--- src/rtl/dump_control_if.sv ---
// Handshake bundle for the SHAKE squeeze sequencer: request,
// rate-block source and output word stream.
interface dump_control_if #(
  parameter int SIZE_WIDTH = 32
);
  logic                  start;
  logic [SIZE_WIDTH-1:0] output_size;
  logic [1:0]            operation_mode;
  logic                  src_valid;
  logic                  src_ready;
  logic                  data_out_valid;
  logic                  data_out_ready;

  modport master (
    output start,
    output output_size,
    output operation_mode,
    output src_valid,
    output data_out_ready,
    input  src_ready,
    input  data_out_valid
  );

  modport slave (
    input  start,
    input  output_size,
    input  operation_mode,
    input  src_valid,
    input  data_out_ready,
    output src_ready,
    output data_out_valid
  );
endinterface

--- src/rtl/dump_control.sv ---
// SHAKE squeeze/output sequencer driving the dump datapath controls.
// Optional block counter output enabled by DUMP_CONTROL_BLOCK_COUNT_EN.
module dump_control #(
  parameter int         SIZE_WIDTH        = 32,
  parameter logic [1:0] SHAKE256_MODE_VEC = 2'b01
) (
  input  logic                  clk,
  input  logic                  rst,
  dump_control_if.slave         bus,
  input  logic                  output_buffer_empty,
`ifdef DUMP_CONTROL_BLOCK_COUNT_EN
  output logic [15:0]           blocks_dumped,
`endif
  output logic [SIZE_WIDTH-1:0] remaining_size,
  output logic                  output_buffer_we,
  output logic                  output_counter_load,
  output logic                  valid_bytes_enable,
  output logic                  output_buffer_shift_en,
  output logic                  last_output_block,
  output logic                  output_counter_rst,
  output logic                  valid_bytes_reset,
  output logic                  busy,
  output logic                  done
);

  typedef logic [SIZE_WIDTH-1:0] size_t;

  localparam logic [1:0] S_IDLE = 2'd0;
  localparam logic [1:0] S_WAIT = 2'd1;
  localparam logic [1:0] S_DUMP = 2'd2;
  localparam logic [1:0] S_DONE = 2'd3;

  localparam size_t RATE_128 = size_t'(1344);
  localparam size_t RATE_256 = size_t'(1088);

  logic [1:0] state_q, state_d;
  size_t      rem_q, rem_d;
  logic       mode256_q, mode256_d;
  logic       last_q, last_d;

  size_t rate;
  size_t req_size;
  logic  fits;
  logic  in_idle, in_wait, in_dump, in_done;
  logic  load;
  logic  dov;

  assign rate     = mode256_q ? RATE_256 : RATE_128;
  // Requests are byte granular; the low three bits carry no data.
  assign req_size = bus.output_size & ~size_t'(7);
  assign fits     = rem_q <= rate;

  assign in_idle = state_q == S_IDLE;
  assign in_wait = state_q == S_WAIT;
  assign in_dump = state_q == S_DUMP;
  assign in_done = state_q == S_DONE;

  assign load = in_wait & bus.src_valid;
  assign dov  = in_dump & ~output_buffer_empty;

  always_comb begin
    state_d   = state_q;
    rem_d     = rem_q;
    mode256_d = mode256_q;
    last_d    = last_q;
    case (state_q)
      S_IDLE: begin
        if (bus.start) begin
          mode256_d = bus.operation_mode == SHAKE256_MODE_VEC;
          rem_d     = req_size;
          state_d   = (req_size == '0) ? S_DONE : S_WAIT;
        end
      end
      S_WAIT: begin
        if (bus.src_valid) begin
          last_d  = fits;
          state_d = S_DUMP;
        end
      end
      S_DUMP: begin
        if (output_buffer_empty) begin
          if (last_q) begin
            state_d = S_DONE;
          end else begin
            // last_q clear implies rem_q > rate, so no underflow.
            rem_d   = rem_q - rate;
            state_d = S_WAIT;
          end
        end
      end
      S_DONE: begin
        state_d = S_IDLE;
      end
      default: begin
        state_d = S_IDLE;
      end
    endcase
  end

  always_ff @(posedge clk or posedge rst) begin
    if (rst) begin
      state_q   <= S_IDLE;
      rem_q     <= '0;
      mode256_q <= 1'b0;
      last_q    <= 1'b0;
    end else begin
      state_q   <= state_d;
      rem_q     <= rem_d;
      mode256_q <= mode256_d;
      last_q    <= last_d;
    end
  end

`ifdef DUMP_CONTROL_BLOCK_COUNT_EN
  logic [15:0] blk_cnt_q, blk_cnt_d;

  always_comb begin
    blk_cnt_d = blk_cnt_q;
    if (in_idle && bus.start) begin
      blk_cnt_d = '0;
    end else if (load && blk_cnt_q != 16'hFFFF) begin
      blk_cnt_d = blk_cnt_q + 16'd1;
    end
  end

  always_ff @(posedge clk or posedge rst) begin
    if (rst) begin
      blk_cnt_q <= '0;
    end else begin
      blk_cnt_q <= blk_cnt_d;
    end
  end

  assign blocks_dumped = blk_cnt_q;
`endif

  assign bus.src_ready      = in_wait;
  assign bus.data_out_valid = dov;

  assign remaining_size         = rem_q;
  assign output_buffer_we       = load;
  assign output_counter_load    = load;
  assign valid_bytes_enable     = load;
  assign output_buffer_shift_en = dov & bus.data_out_ready;
  assign last_output_block      = (in_wait & fits) | (in_dump & last_q);
  assign output_counter_rst     = in_idle;
  assign valid_bytes_reset      = in_idle | in_done;
  assign busy                   = ~in_idle;
  assign done                   = in_done;

endmodule

--- src/flat_wrapper.sv ---
// flat-port wrapper written by rule: the top's interface ports become plain ports
module dump_control_flat 
#(
  parameter int         SIZE_WIDTH        = 32,
  parameter logic [1:0] SHAKE256_MODE_VEC = 2'b01
)
  (clk, rst, output_buffer_empty, remaining_size, output_buffer_we, output_counter_load, valid_bytes_enable, output_buffer_shift_en, last_output_block, output_counter_rst, valid_bytes_reset, busy, done, bus_start, bus_output_size, bus_operation_mode, bus_src_valid, bus_data_out_ready, bus_src_ready, bus_data_out_valid);
  dump_control_if #(.SIZE_WIDTH(SIZE_WIDTH)) bus_i ();
  input  logic clk;
  input  logic rst;
  input  logic output_buffer_empty;
  output logic [SIZE_WIDTH-1:0] remaining_size;
  output logic output_buffer_we;
  output logic output_counter_load;
  output logic valid_bytes_enable;
  output logic output_buffer_shift_en;
  output logic last_output_block;
  output logic output_counter_rst;
  output logic valid_bytes_reset;
  output logic busy;
  output logic done;
  input wire logic [$bits(bus_i.start)-1:0] bus_start;
  input wire logic [$bits(bus_i.output_size)-1:0] bus_output_size;
  input wire logic [$bits(bus_i.operation_mode)-1:0] bus_operation_mode;
  input wire logic [$bits(bus_i.src_valid)-1:0] bus_src_valid;
  input wire logic [$bits(bus_i.data_out_ready)-1:0] bus_data_out_ready;
  output wire logic [$bits(bus_i.src_ready)-1:0] bus_src_ready;
  output wire logic [$bits(bus_i.data_out_valid)-1:0] bus_data_out_valid;
  assign bus_i.start = bus_start;
  assign bus_i.output_size = bus_output_size;
  assign bus_i.operation_mode = bus_operation_mode;
  assign bus_i.src_valid = bus_src_valid;
  assign bus_i.data_out_ready = bus_data_out_ready;
  assign bus_src_ready = bus_i.src_ready;
  assign bus_data_out_valid = bus_i.data_out_valid;
  dump_control #(.SIZE_WIDTH(SIZE_WIDTH), .SHAKE256_MODE_VEC(SHAKE256_MODE_VEC)) u_core (.clk(clk), .rst(rst), .bus(bus_i), .output_buffer_empty(output_buffer_empty), .remaining_size(remaining_size), .output_buffer_we(output_buffer_we), .output_counter_load(output_counter_load), .valid_bytes_enable(valid_bytes_enable), .output_buffer_shift_en(output_buffer_shift_en), .last_output_block(last_output_block), .output_counter_rst(output_counter_rst), .valid_bytes_reset(valid_bytes_reset), .busy(busy), .done(done));
endmodule
--- config.mk ---
export PLATFORM = asap7
export DESIGN_NAME = dump_control_flat
export DESIGN_NICKNAME = d
export VERILOG_FILES = /design/src/rtl/dump_control_if.sv /design/src/rtl/dump_control.sv /design/src/flat_wrapper.sv
export SDC_FILE = /design/constraint.sdc
export NUM_CORES = 1
export LEC_CHECK = 0
export BUFFER_PORTS_ARGS = -buffer_cell BUFx4_ASAP7_75t_R
export CORE_UTILIZATION = 50
export CORNER = TC
export CTS_CLUSTER_DIAMETER = 40
export DETAILED_ROUTE_END_ITERATION = 8
export GPL_TIMING_DRIVEN = 0
export PLACE_DENSITY = 0.78
export SETUP_SLACK_MARGIN = 20.0
export SYNTH_ARGS = -nofsm -noshare
export SYNTH_HDL_FRONTEND = slang
export SYNTH_SLANG_ARGS = --single-unit
--- constraint.sdc ---
# times in ps, capacitances in fF
create_clock -name clk -period 410 [get_ports clk]
set_input_delay 82 -clock clk [delete_from_list [all_inputs] [get_ports clk]]
set_output_delay 82 -clock clk [all_outputs]
set_load 2 [all_outputs]
# Yosys cells after proc, flatten, opt, wreduce, memory -nomap -nowiden

Cells that the tools add are included.

Register bits: 36
Input port bits: 40
Output and inout bits: 43
Word-level logic and storage cells: 41

Add/sub/neg operators: 1
Magnitude comparators: 1
Equality and inequality tests: 8
Muxes and demuxes: 11
Bitwise logic cells: 9
Reductions and logical operators: 7

Operator list:

| operator                                             | count |
|---|---|
| 2-to-1 mux 32 bit                                    | 3 |
| case mux 32 bit (2 select lines)                     | 1 |
| less-or-equal comparator 32 bit                      | 1 |
| logical NOT 32 bit                                   | 1 |
| subtractor 32 bit                                    | 1 |
| 2-to-1 mux 2 bit                                     | 5 |
| 2-to-1 mux 9 bit                                     | 1 |
| != test 2 bit (second input constant)                | 4 |
| case mux 2 bit (4 select lines)                      | 1 |
| bitwise AND 1 bit                                    | 5 |
| equality test 2 x 1 -> 1 bit (second input constant) | 2 |
| equality test 2 bit (second input constant)          | 2 |
| AND reduction 2 bit                                  | 2 |
| AND reduction 4 bit                                  | 1 |
| AND reduction 3 bit                                  | 1 |
| logical NOT 2 bit                                    | 1 |
| NOT 1 bit                                            | 2 |
| bitwise OR 1 bit                                     | 2 |
| nonzero test 2 bit                                   | 1 |

# Logic depth before layout (Yosys ltp)

Gate-level depths: netlist of the first run.

Depth in word-level cells: 5
Mapped depth: 7

# Least setup slack after synthesis of the first run

No wires, ideal clock.

Path type: register to output
Start: register u_core.rem_q[9], in the netlist u_core.remaining_size[9]
End: output port last_output_block
Arrival time: 259.5 ps
Path slack: 68.5 ps
Cell stages (with the launch flop): 8
Path buffers: 2
Cell sequence: DFFASRHQNx1 > AND4x1 > OR4x1 > BUFx6f > BUFx12f > AND2x2 > OA21x2 > AO22x2

Word-level cells in the longest chain between the ends: 3

RTL lines:

| element                         | line                | text |
|---|---|---|
| start, declared                 | dump_control.sv:37  | `size_t rem_q, rem_d;` |
| start signal, assigned          | dump_control.sv:108 | `rem_q <= rem_d;` |
| less-or-equal comparator 32 bit | dump_control.sv:51  | `assign fits = rem_q <= rate;` |
| bitwise AND 1 bit               | dump_control.sv:145 | `assign last_output_block = (in_wait & fits) \| (in_dump & last_q);` |
| bitwise OR 1 bit                | dump_control.sv:145 |  |
| end, declared                   | flat_wrapper.sv:17  | `output logic last_output_block;` |

No other way between the ends.

# Worst setup path in the final report of the first run

Start: register u_core.rem_q[18], in the netlist u_core.remaining_size[18]
End: output port last_output_block

The elaborated chain is that of the path after synthesis.

==> metrics list, run 1 <==
- Outcome: finished with violations
- The final reports fail on setup timing.
- Via count: between 3000 and 4000
- Total routed wire length on the M2 layer: 358 um
- Leakage power: between 40 and 50 nW
- Worst-case setup margin in the final layout: -4.76 ps
* Cell types with the largest area share after synthesis: DFFASRHQNx1_ASAP7_75t_R, AO21x1_ASAP7_75t_R, INVx1_ASAP7_75t_R
- GRT Util Overall: 11.4%
- Fill cell instance count of the final layout: 420
- Dividing the detail-routed wire length by the instance count gives between 2 and 2.5 um.
- Layout Skew: roughly 5.0 ps
* Vias in the first global route: ~3200
* Final core utilization: a little under three quarters
- Each instance of the synthesized netlist takes up on average 0.130 sq um.
* Final critical-path required period: a little over 400 ps
* Synth warn: 1
* Number of cell rows: 31
* Worst vdd rail ir drop: 4530 uV
- In the final layout, the multi-input gates occupy 20.6 sq um.
- Area of the mapped netlist: around 37 sq um
- Leading cell type in the layout, fill and taps excluded: BUFx4_ASAP7_75t_R
- Together, buffers and inverters on the worst path number 2.
- Entering global routing, the biggest net connects 34 pins.
- Crit Path Max Fanout: 7
- In this run the clock root is driven by a BUFx2_ASAP7_75t_R.
- After detailed routing, the number of remaining DRC violations is 0.
- Number of pins with negative max-slew slack in the final report: 0
- Summing the areas of all and, or, nand and nor instances in the mapped netlist gives 27.2% of the synthesized area.
- WL M4: 138 um
- Setup Slack @ Placement: 31.7 ps
* Number of distinct library cells after synthesis: 47
* Crit share post-route: 101%
- Max Clock Freq: between 2 and 2.5 GHz
- Clock tree synthesis inserted a total of 5 buffers.
* Crit path required time: approximately 330 ps
* Number of buffers on the longest clock path: 2
- The finished cells cover 51.5 sq um.
- Sinks on Clock Net: 33
* Number of maximum-capacitance constraint violations: 0
- Final setup violation count: 1
- TritonCTS built the clock tree.
- The biggest area contributor in the post-synthesis netlist is DFFASRHQNx1_ASAP7_75t_R.
* Complex-gate fraction of the synthesized area: about 26%
- 0 antenna diodes ended up in the layout.
- The wire-length estimate of the detail-placed layout is slightly below 800 um.
- Arithmetic-cell share of the synthesized area counting full adders, half adders and majority gates: less than 1%
* Storage cell area: between 10 and 15 sq um
- The worst setup path is captured at an output pin.
* Final weighted congestion in routability-driven placement: between 0.5 and 0.6
* Wire length of the first global-routing pass: about 1600 um
* Number of hold buffers added after cts: 0
* Most Frequent Cell on Critical Path: BUFx6f_ASAP7_75t_R
- Transition time of the tightest slew-check pin: between 90 and 100 ps
- Final hold vios: 0
* First-pass DRT Iterations: 4
- After detailed routing, the number of vias per cell comes to approximately 7.2.
* CP Launch Type: flop
* Kind of critical path: reg -> out
- The tightest min-delay check is of the in -> async type.
* Violation count after the first detailed-route iteration: 134
- Arrival time worst endpoint: ~330 ps
- Remaining Overflow, GRT: 0
- At the end of the flow, the number of nets in the layout was around 460.
* Core footprint: between 70 and 80 sq um
* Critical path's slowest cell: DFFASRHQNx1_ASAP7_75t_R
- Die Footprint: roughly 110 sq um
* RSZ-0062 raised after global routing: yes
* Clock latency on the worst-skew pair: roughly 53 ps
- Power after layout: 0.894 mW
* Share of flip-flops with an asynchronous set or reset after synthesis: 100%
* Top cell type's share of synthesized area: between 30% and 40%
- The top cell types in the final layout, fill and taps aside, are BUFx4_ASAP7_75t_R, INVx1_ASAP7_75t_R, DFFASRHQNx1_ASAP7_75t_R, TIEHIx1_ASAP7_75t_R.
- Initial core utilization: between 50 and 60%
* Register clock-pin slew on the reported worst setup and hold paths: between 30 and 40 ps
- In this design, the stage delay of the slowest critical-path cell is between 70 and 80 ps.
* PwrDens: ~17000 nW/um^2
- Once placement finished, the instance area stood at approximately 48 sq um.
* Flip-flop and latch count after synthesis: 33
* Ratio of cells with drive above 1 in the final layout: a little over two fifths
* Combinational family with the most area after synthesis: simple AND/OR/NAND/NOR gates
* Vert. Die Dim: ~11 um
* Synthesized-area fraction occupied by xor and xnor cells: less than 1%
- Count of input and output buffers: 76
* Worst relative slew slack: a little over two thirds
- In the synthesized netlist the dominant register cell turns out to be DFFASRHQNx1_ASAP7_75t_R.
- Gate family responsible for the most delay along the worst path: simple AND/OR/NAND/NOR gates
- The critical path goes through AND4x2 -> AND3x1 -> BUFx6f -> AND5x1 -> OA21x2 -> AO22x2 -> BUFx6f.
- Amount of wire on M3 after detailed routing: roughly 500 um
* Share of the yosys chip area belonging to registers: 33.4%
* Horizontal die dimension: roughly 11 um
- Total I/O pin count: 83
* Total number of H-tree levels: 2
- Layout overhead on the synthesized area: 37.7%
- Routed Wire Length: just over 1000 um
* Number of standard cells after synthesis: roughly 290
* Number of nets with antenna violations after routing: 0
[power breakdown]
part	total (mW)	switching [mW]	internal, mW
clock	0.0725	0.0337	0.0388
sequential	0.209	0.0440	0.165
combinational	0.613	0.309	0.304
total	0.894	0.387	0.507
[final cells by class]
type / instances / share of cell area [%]
Clock buffer: 8 / 1.78
Buffer: 24 / 4.90
Sequential cell: 33 / 24.3
Multi-Input combinational cell: 183 / 39.9
Timing Repair Buffer: 95 / 18.7
Tap cell: 62 / 3.51
Inverter: 45 / 3.88
Tie cell: 36 / 3.06
[repair_timing]
action / 4_1_cts / 5_1_grt
pin swaps: 7 / 1
endpoints found under the setup margin: 4 / 3
setup buffers: 14 / 3
endpoints found under the hold margin: 0 / 0
resized for setup: 8 / 1
[registers in the layout (all words and copies together), names as in the netlist]
signal and flops:
u_core.mode256_q 1, u_core.remaining_size 29, u_core.state_q 2, u_core.last_q 1
[cell families (layout without fill, tap and decap cells)]
logic type	after synthesis	in the layout
and+or+nand+nor	100	100
other	2	36
AOI/OAI and AO/OA	80	80
buffers and inverters	69	172
xor gates and xnor gates	1	1
adders and majority gates	2	2
DFF	33	33
[routing by layer]
layer	global-route usage, %	share of wire [%]
M6	0	0
M3	23.3	48
M5	3.04	3.5
M7	0	0
M2	24.9	35
M4	4.26	13
[path summary, 6_finish.rpt]
kind	slack (ps)	from	depth (start not counted)	to
min reg2reg	61	u_core.remaining_size[31]$_DFFE_PP0P_	1	u_core.remaining_size[31]$_DFFE_PP0P_
min	45	rst	2	u_core.remaining_size[25]$_DFFE_PP0P_
max	-5	u_core.remaining_size[18]$_DFFE_PP0P_	7	last_output_block
max in group asynchronous	268	rst	4	u_core.remaining_size[16]$_DFFE_PP0P_
max reg2reg	93	u_core.remaining_size[9]$_DFFE_PP0P_	8	u_core.remaining_size[15]$_DFFE_PP0P_
min in group clk	56	output_buffer_empty	2	u_core.state_q[0]$_DFFE_PP0P_
[cell usage after synthesis, types with 3 or more instances]
library cell / n
AND3x1_ASAP7_75t_R: 15
OR3x1_ASAP7_75t_R: 7
BUFx4f_ASAP7_75t_R: 4
OA222x2_ASAP7_75t_R: 3
OA21x2_ASAP7_75t_R: 6
AO32x1_ASAP7_75t_R: 4
OAI21x1_ASAP7_75t_R: 7
BUFx3_ASAP7_75t_R: 7
NOR2x1_ASAP7_75t_R: 8
INVx1_ASAP7_75t_R: 43
AND4x1_ASAP7_75t_R: 10
NAND2x1_ASAP7_75t_R: 15
OR5x1_ASAP7_75t_R: 3
AOI21x1_ASAP7_75t_R: 8
BUFx2_ASAP7_75t_R: 9
AND4x2_ASAP7_75t_R: 7
BUFx6f_ASAP7_75t_R: 3
AND2x2_ASAP7_75t_R: 12
OR4x1_ASAP7_75t_R: 6
AND5x1_ASAP7_75t_R: 9
DFFASRHQNx1_ASAP7_75t_R: 33
AOI22x1_ASAP7_75t_R: 5
AO31x2_ASAP7_75t_R: 3
AO21x1_ASAP7_75t_R: 25
AO22x2_ASAP7_75t_R: 3
OA211x2_ASAP7_75t_R: 5
[per-stage QoR]
stage	cells	setup TNS, ps	hold WS [ps]
4_1_cts	481	-1.37	54.5
2_1_floorplan	321	0	57.5
6_report	486	-4.76	44.9
5_1_grt	486	-13.2	45.5
3_3_place_gp	459	0	59.8
3_5_place_dp	459	0	61.3
No activity file was read; power rests on OpenSTA's default activity.
==> inputs of run 2 (changes only) <==
CORE_ASPECT_RATIO = 1.4   (was not set)
==> run 2 against run 1 <==
Effect of this change: the flow still finishes with violations (setup timing); fmax hardly changed; count of clock-buffer cells in the layout stayed put; worst setup slack worse by 0.25 ps; global-route usage is 0.26 points higher; non-clock buffer count is 5 higher; wire length is 4.3% higher; critical path depth is 1 higher; register-to-register slack better by 3 ps; total power is 2.1% higher.
==> metrics list, run 2 (synthesized netlist as in run 1, its figures left out) <==
- Outcome: finished with violations
* Violated checks: setup timing
- Of the cells placed in the final design, the portion with a size suffix greater than 1 is between 40 and 50%.
- Routed Wire Length: roughly 1100 um
* Number of buffers on the longest clock path: 2
* Critical path's slowest cell: DFFASRHQNx1_ASAP7_75t_R
- Number of maximum-capacitance constraint violations: 0
- The critical path goes through AND4x1 -> OR4x1 -> BUFx6f -> BUFx12f -> AND2x4 -> OA21x2 -> AO22x2 -> BUFx6f.
- Final critical-path required period: a little over 400 ps
- Across the routed clock network, the largest skew measured is 6.35 ps.
* CTS tree: done
- DR vias/cell: between 7 and 8
* Sinks on Clock Net: 33
- Core footprint: slightly above 70 sq um
- Final weighted congestion in routability-driven placement: approximately 0.56
- Crit path from: u_core.remaining_size[9]$_DFFE_PP0P_
- Number of cell rows: 37
- For the worst-skew pair, the clock arrives at the later sink with an insertion delay of 56 ps.
* Count of input and output buffers: 76
- The floorplan step defined a die boundary enclosing ~110 sq um.
- Most frequent cells in the layout: BUFx4_ASAP7_75t_R, INVx1_ASAP7_75t_R, DFFASRHQNx1_ASAP7_75t_R, TIEHIx1_ASAP7_75t_R, BUFx3_ASAP7_75t_R
- Total I/O pin count: 83
- Horizontal die dimension: 9.31 um
* PwrDens: around 17000 nW/um^2
* Vert. Die Dim: 12.2 um
* Number of cells on the worst reg-to-reg path: 8
- Reg-to-reg critical path startpoint: u_core.remaining_size[9]$_DFFE_PP0P_
* Power after layout: between 0.9 and 1 mW
* Final hold slack: between 50 and 60 ps
* Gate family responsible for the most delay along the worst path: simple AND/OR/NAND/NOR gates
- Following the worst setup path forward leads to its endpoint at last_output_block.
- Worst vdd rail ir drop: about 4300 uV
- Dividing the detail-routed wire length by the instance count gives ~2.1 um.
* Vias in the first global route: ~3400
- Summed over all nets, the half-perimeter wirelength after detailed placement is just under 800 um.
- Fill cell instance count of the final layout: about 430
* Diode count: 0
- Setup violations remaining at the end of the flow were counted as 1.
- Timing would allow up to roughly 2.4 GHz.
- Together, buffers and inverters on the worst path number 3.
- The critical path runs through a total of 8 cells.
- RSZ-0062 raised after global routing: yes
- In the finished design, the share of the clock period the worst path needs comes to 101%.
- The first detailed-routing pass ran for 4 iterations.
* Largest net degree at the start of global routing: 34
- STA classifies the critical path endpoint as an output pin.
- Most Frequent Cell on Critical Path: BUFx6f_ASAP7_75t_R
- For the worst setup path, the data required time is 328 ps.
- Headroom to the max-slew limit came out at around two thirds.
* Crit Path Max Fanout: 5
- Arrival time worst endpoint: 333 ps
- The detailed router placed 3559 vias in this run.
* Transition time of the tightest slew-check pin: about 110 ps
- After clock tree synthesis, the clock-pin slew on the worst setup and hold paths is 36 ps.
- Worst-case setup margin in the final layout: -5.02 ps
* Leading cell type in the layout, fill and taps excluded: BUFx4_ASAP7_75t_R
- For this run, the slowest stage of the critical path takes between 70 and 80 ps.
- Worst r2r dst: u_core.remaining_size[15]$_DFFE_PP0P_
- The final max-slew violation count is 0.
- The number of clock buffers added by TritonCTS is 5.
- STA classifies the critical path startpoint as a flop.
- Compared with the post-synthesis result, the final layout area differs by 40.1%.
- Kind of critical path: reg -> out
- Leakage power: a little over 40 nW
* Wire length of the first global-routing pass: ~1600 um
- In this run the number of H-tree levels came out at 2.
* Remaining Overflow, GRT: 0
* GRT Util Overall: a little under an eighth
- For this run, design rule violations remaining after detail routing come to 0.
- Flip-flop count of the largest register, all copies and words added: 29
- The number of hold violations in the final report came to 0.
- The final layout contains ~470 nets.
- Root buffer cell: BUFx2_ASAP7_75t_R
* Initial core utilization: between 50% and 60%
- Violation count after the first detailed-route iteration: 78
- Number of nets with antenna violations after routing: 0
- The setup check on the worst reg-to-reg path leaves a slack of between 90 and 100 ps.
- Worst min path class: in -> async
run 2: what timing repair did:
| action | CTS | global route |
|---|---|---|
| resized for setup | 9 | 1 |
| pin swaps | 10 | 0 |
| hold buffers | 0 | 0 |
| setup endpoints to repair | 4 | 2 |
| setup buffers | 22 | 0 |
run 2: report_power, final:
group,leakage [nW],switching (mW),internal [mW]
Sequential,5.86,0.0416,0.165
Combinational,34.1,0.320,0.313
Clock,1.13,0.0354,0.0387
Total,41.1,0.396,0.516
run 2: routing by layer:
layer / routed length [um] / track usage [%]
M5: 64 / 4.42
M2: 321 / 22.2
M6: 0 / 0
M3: 572 / 26.6
M7: 0 / 0
M4: 119 / 3.15
run 2: stage by stage:
step	instances	instance area, sq um	TNS [ps]	util, %	setup WS [ps]
5_1_grt	503	52.4	-13.0	72.5	-13.0
4_1_cts	501	52.1	-0.826	72.0	-0.826
2_1_floorplan	321	38.9	0	-	68.5
3_3_place_gp	471	48.8	0	67.5	28.3
6_report	503	52.4	-5.02	72.5	-5.02
3_5_place_dp	471	48.8	0	67.5	27.1
run 2: cell type report:
cell class / instances / area [sq um] / area share, %
multi-input cells: 183 / 20.7 / 39.5
flip-flops and latches: 33 / 12.5 / 23.9
repair buffers: 100 / 10.0 / 19.1
plain buffers: 24 / 2.52 / 4.81
well taps: 74 / 2.16 / 4.12
inverters: 45 / 2.00 / 3.81
tie cells: 36 / 1.57 / 3.00
clock buffers: 8 / 0.919 / 1.75
run 2: worst register-to-register path: cells and delay by family, from the launching register on:
kind            cells  stage delay, ps
flops               1              79
simple gates        3              96
buf+inv             3              80
compound gates      2              39
run 2: how the worst min path moves through the flow:
stage / start / endpoint / slack [ps] / cells past startpoint
floorplan: u_core.remaining_size[31]$_DFFE_PP0P_ / u_core.remaining_size[31]$_DFFE_PP0P_ / 58 / 1
global placement: u_core.remaining_size[31]$_DFFE_PP0P_ / u_core.remaining_size[31]$_DFFE_PP0P_ / 60 / 1
detailed placement: u_core.remaining_size[31]$_DFFE_PP0P_ / u_core.remaining_size[31]$_DFFE_PP0P_ / 61 / 1
CTS: bus_output_size[9] / u_core.remaining_size[9]$_DFFE_PP0P_ / 55 / 2
global route: rst / u_core.remaining_size[5]$_DFFE_PP0P_ / 50 / 2
finish: rst / u_core.remaining_size[5]$_DFFE_PP0P_ / 51 / 2
==> inputs of run 3 (changes only) <==
CTS_CLUSTER_SIZE = 20   (was not set)
SETUP_SLACK_MARGIN = not set   (was 20.0)
==> run 3 against run 2 <==
Effect of this change: the run still ends with setup timing unresolved; critical endpoint unchanged; via count decreased by 3.3%; worst setup slack got worse by 4.2 ps; largest power group unchanged; cell count is 0.40% lower; clock skew rose by 0.58 ps; non-clock buffer count is 2 lower; sequential cell count stayed put; design area decreased by 0.67%; sequential power increased by 2%; total power is 1.3% lower.
==> metrics list, run 3 (synthesized netlist as in run 1, its figures left out) <==
* Power after layout: roughly 0.90 mW
* Worst vdd rail ir drop: approximately 4000 uV
- Leakage power: approximately 40 nW
- Entering global routing, the biggest net connects 34 pins.
* Leading cell type in the layout, fill and taps excluded: BUFx4_ASAP7_75t_R
- Flip-flop count of the largest register, all copies and words added: 29
- The die covers between 100 and 150 sq um.
* Reg-to-reg critical path startpoint: u_core.remaining_size[9]$_DFFE_PP0P_
- Worst relative slew slack: about two thirds
- The worst setup path is launched from a flop.
- Number of nets with antenna violations after routing: 0
- Arrival time worst endpoint: approximately 340 ps
- STA puts the critical path data required time at about 330 ps.
- Diode count: 0
- CTS tree: done
- Horizontal die dimension: around 9.3 um
- Area of all placed cells without fillers: roughly 52 sq um
- Share of power burned in registers: about a quarter
* Final weighted congestion in routability-driven placement: 0.561
- Across the routed clock network, the largest skew measured is 6.93 ps.
* Transition time of the tightest slew-check pin: 110 ps
- Core footprint: between 70 and 80 sq um
* Crit Path Max Fanout: 5
- Max Clock Freq: approximately 2.4 GHz
- The first routing iteration left 64 violations.
- In this run the deepest clock path goes through 2 buffers.
- Across all register-to-register paths, the minimum setup slack is 99 ps.
* Final setup violation count: 1
* Cell-internal power: roughly 0.51 mW
- Vias in the first global route: about 3300
- Setup Slack @ Placement: 27.1 ps
* RSZ-0062 raised after global routing: yes
- Total routed wire length on the M2 layer: 321 um
- For this design the ratio of total power to cell area is about 17000 nW/um^2.
* Worst r2r dst: u_core.remaining_size[15]$_DFFE_PP0P_
- In this run the cell area measured after placement is about 50 sq um.
- STA classifies the critical path endpoint as an output pin.
- Total number of H-tree levels: 2
- Outcome: finished with violations
- Crit share post-route: 102%
* WL M4: roughly 110 um
* Number of clock buffers inserted by TritonCTS: 5
* Number of cells on the worst reg-to-reg path: 7
- The final reports fail on setup timing.
- Remaining Overflow, GRT: 0
* Final hold vios: 0
- Clock-pin slew was measured on the worst setup and hold paths at approximately 37 ps.
- Number of pins with negative max-slew slack in the final report: 0
- After detailed routing, no signal wire sits above M5.
- Remaining DRCs: 0
- The routed layout has around 3400 vias.
- Summed over all nets, the switching power comes to 0.392 mW.
* Amount of wire on M3 after detailed routing: ~570 um
- Root buffer cell: BUFx2_ASAP7_75t_R
* Layout overhead on the synthesized area: 39.2%
* Wirelength per Cell: 2.13 um
- Crit path from: u_core.remaining_size[9]$_DFFE_PP0P_
* Clock group share of total power: 8.2%
* Vert. Die Dim: 12.2 um
- In the final design database the tool counted between 400 and 500 nets.
* Ratio of cells with drive above 1 in the final layout: ~44%
- For this design, the CTS-stage hold fixing added 0 buffers.
- Routed Wire Length: about 1100 um
- The top cell types in the final layout, fill and taps aside, are BUFx4_ASAP7_75t_R, INVx1_ASAP7_75t_R, DFFASRHQNx1_ASAP7_75t_R, TIEHIx1_ASAP7_75t_R, BUFx3_ASAP7_75t_R.
- The first TritonRoute pass finished after 4 iterations.
* Final critical-path required period: 419 ps
- The HPWL after detailed placement is slightly below 800 um.
- Number of maximum-capacitance constraint violations: 0
- Kind of critical path: reg -> out
* Count of input and output buffers: between 70 and 80
- Net switching is 43.5% of the power.
* GRT Util Overall: a little under an eighth
- At the later pin of the worst-skew pair, clock insertion delay measures 56 ps.
- Row generation in the floorplan step produced 37 rows.
- The initial utilization of the core area, before any placement, comes to approximately 52%.
- For this design the top-level I/O count stands at 83.
- The first global-routing pass estimated between 1500 and 2000 um of wire.
* Worst-case setup margin in the final layout: -9.19 ps
- Sinks on Clock Net: 33
- Worst min path class: in -> async
- After detailed routing, the number of vias per cell comes to 6.87.
* Comb power frac: between 60% and 70%
## run 3: changes by cell type in the layout (fill, tap and decap cells not counted)
cell                 change
AND2x2_ASAP7_75t_R       +1
AND2x4_ASAP7_75t_R       -1
BUFx12_ASAP7_75t_R       +1
BUFx12f_ASAP7_75t_R      -1
BUFx3_ASAP7_75t_R        -1
BUFx4f_ASAP7_75t_R       +1
BUFx6f_ASAP7_75t_R       -2
## run 3: stage by stage
stage / setup TNS (ps) / instances / util, % / hold slack, ps
2_1_floorplan: 0 / 321 / - / 57.5
3_3_place_gp: 0 / 471 / 67.5 / 60.2
3_5_place_dp: 0 / 471 / 67.5 / 61.1
4_1_cts: -7.33 / 494 / 71.1 / 54.8
5_1_grt: -16.6 / 501 / 72.0 / 50.2
6_report: -9.19 / 501 / 72.0 / 50.3
## run 3: power by group through the flow
| stage | registers, mW | clock network (mW) | logic (mW) |
|---|---|---|---|
| after detailed placement | 0.222 | 0 | 0.560 |
| after floorplan | 0.213 | 0 | 0.405 |
| after global routing | 0.213 | 0.0771 | 0.640 |
| after global placement | 0.220 | 0 | 0.556 |
| after CTS | 0.210 | 0.0736 | 0.609 |
| final | 0.210 | 0.0741 | 0.617 |
## run 3: how the worst max path moves through the flow
stage	to	slack, ps
6_report	last_output_block	-9
5_1_grt	last_output_block	-17
4_1_cts	last_output_block	-7
3_5_place_dp	last_output_block	27
3_3_place_gp	last_output_block	28
2_1_floorplan	last_output_block	69
## run 3: metal layers
| layer | vias up | global-route usage (%) |
|---|---|---|
| M7 | - | 0 |
| M5 | 0 | 4.34 |
| M3 | 272 | 26.7 |
| M4 | 61 | 3.12 |
| M6 | 0 | 0 |
| M2 | 1836 | 21.9 |
| M1 | 1273 | - |
## run 3: what timing repair did
action,4_1_cts,5_1_grt
setup buffers,15,7
endpoints found under the setup margin,2,3
gates cloned,0,0
gates resized for setup,6,2
hold endpoints to repair,0,0
pin swaps,8,3
## run 3: critical path, cell delays in order (launching register included)
cell and delay, ps:
DFFASRHQNx1_ASAP7_75t_R 80, AND4x1_ASAP7_75t_R 28, OR4x1_ASAP7_75t_R 49, BUFx12_ASAP7_75t_R 32
AND2x4_ASAP7_75t_R 20, OA21x2_ASAP7_75t_R 26, AO22x2_ASAP7_75t_R 28, BUFx6f_ASAP7_75t_R 17
## run 3: layout make-up
class	count	area [sq um]
sequential	33	12.5
multi-input combinational	183	20.7
fill	431	20.2
inverter	45	2.00
buffer	22	2.23
tap	74	2.16
timing repair buffer	100	10.0
clock buffer	8	0.919
tie	36	1.57
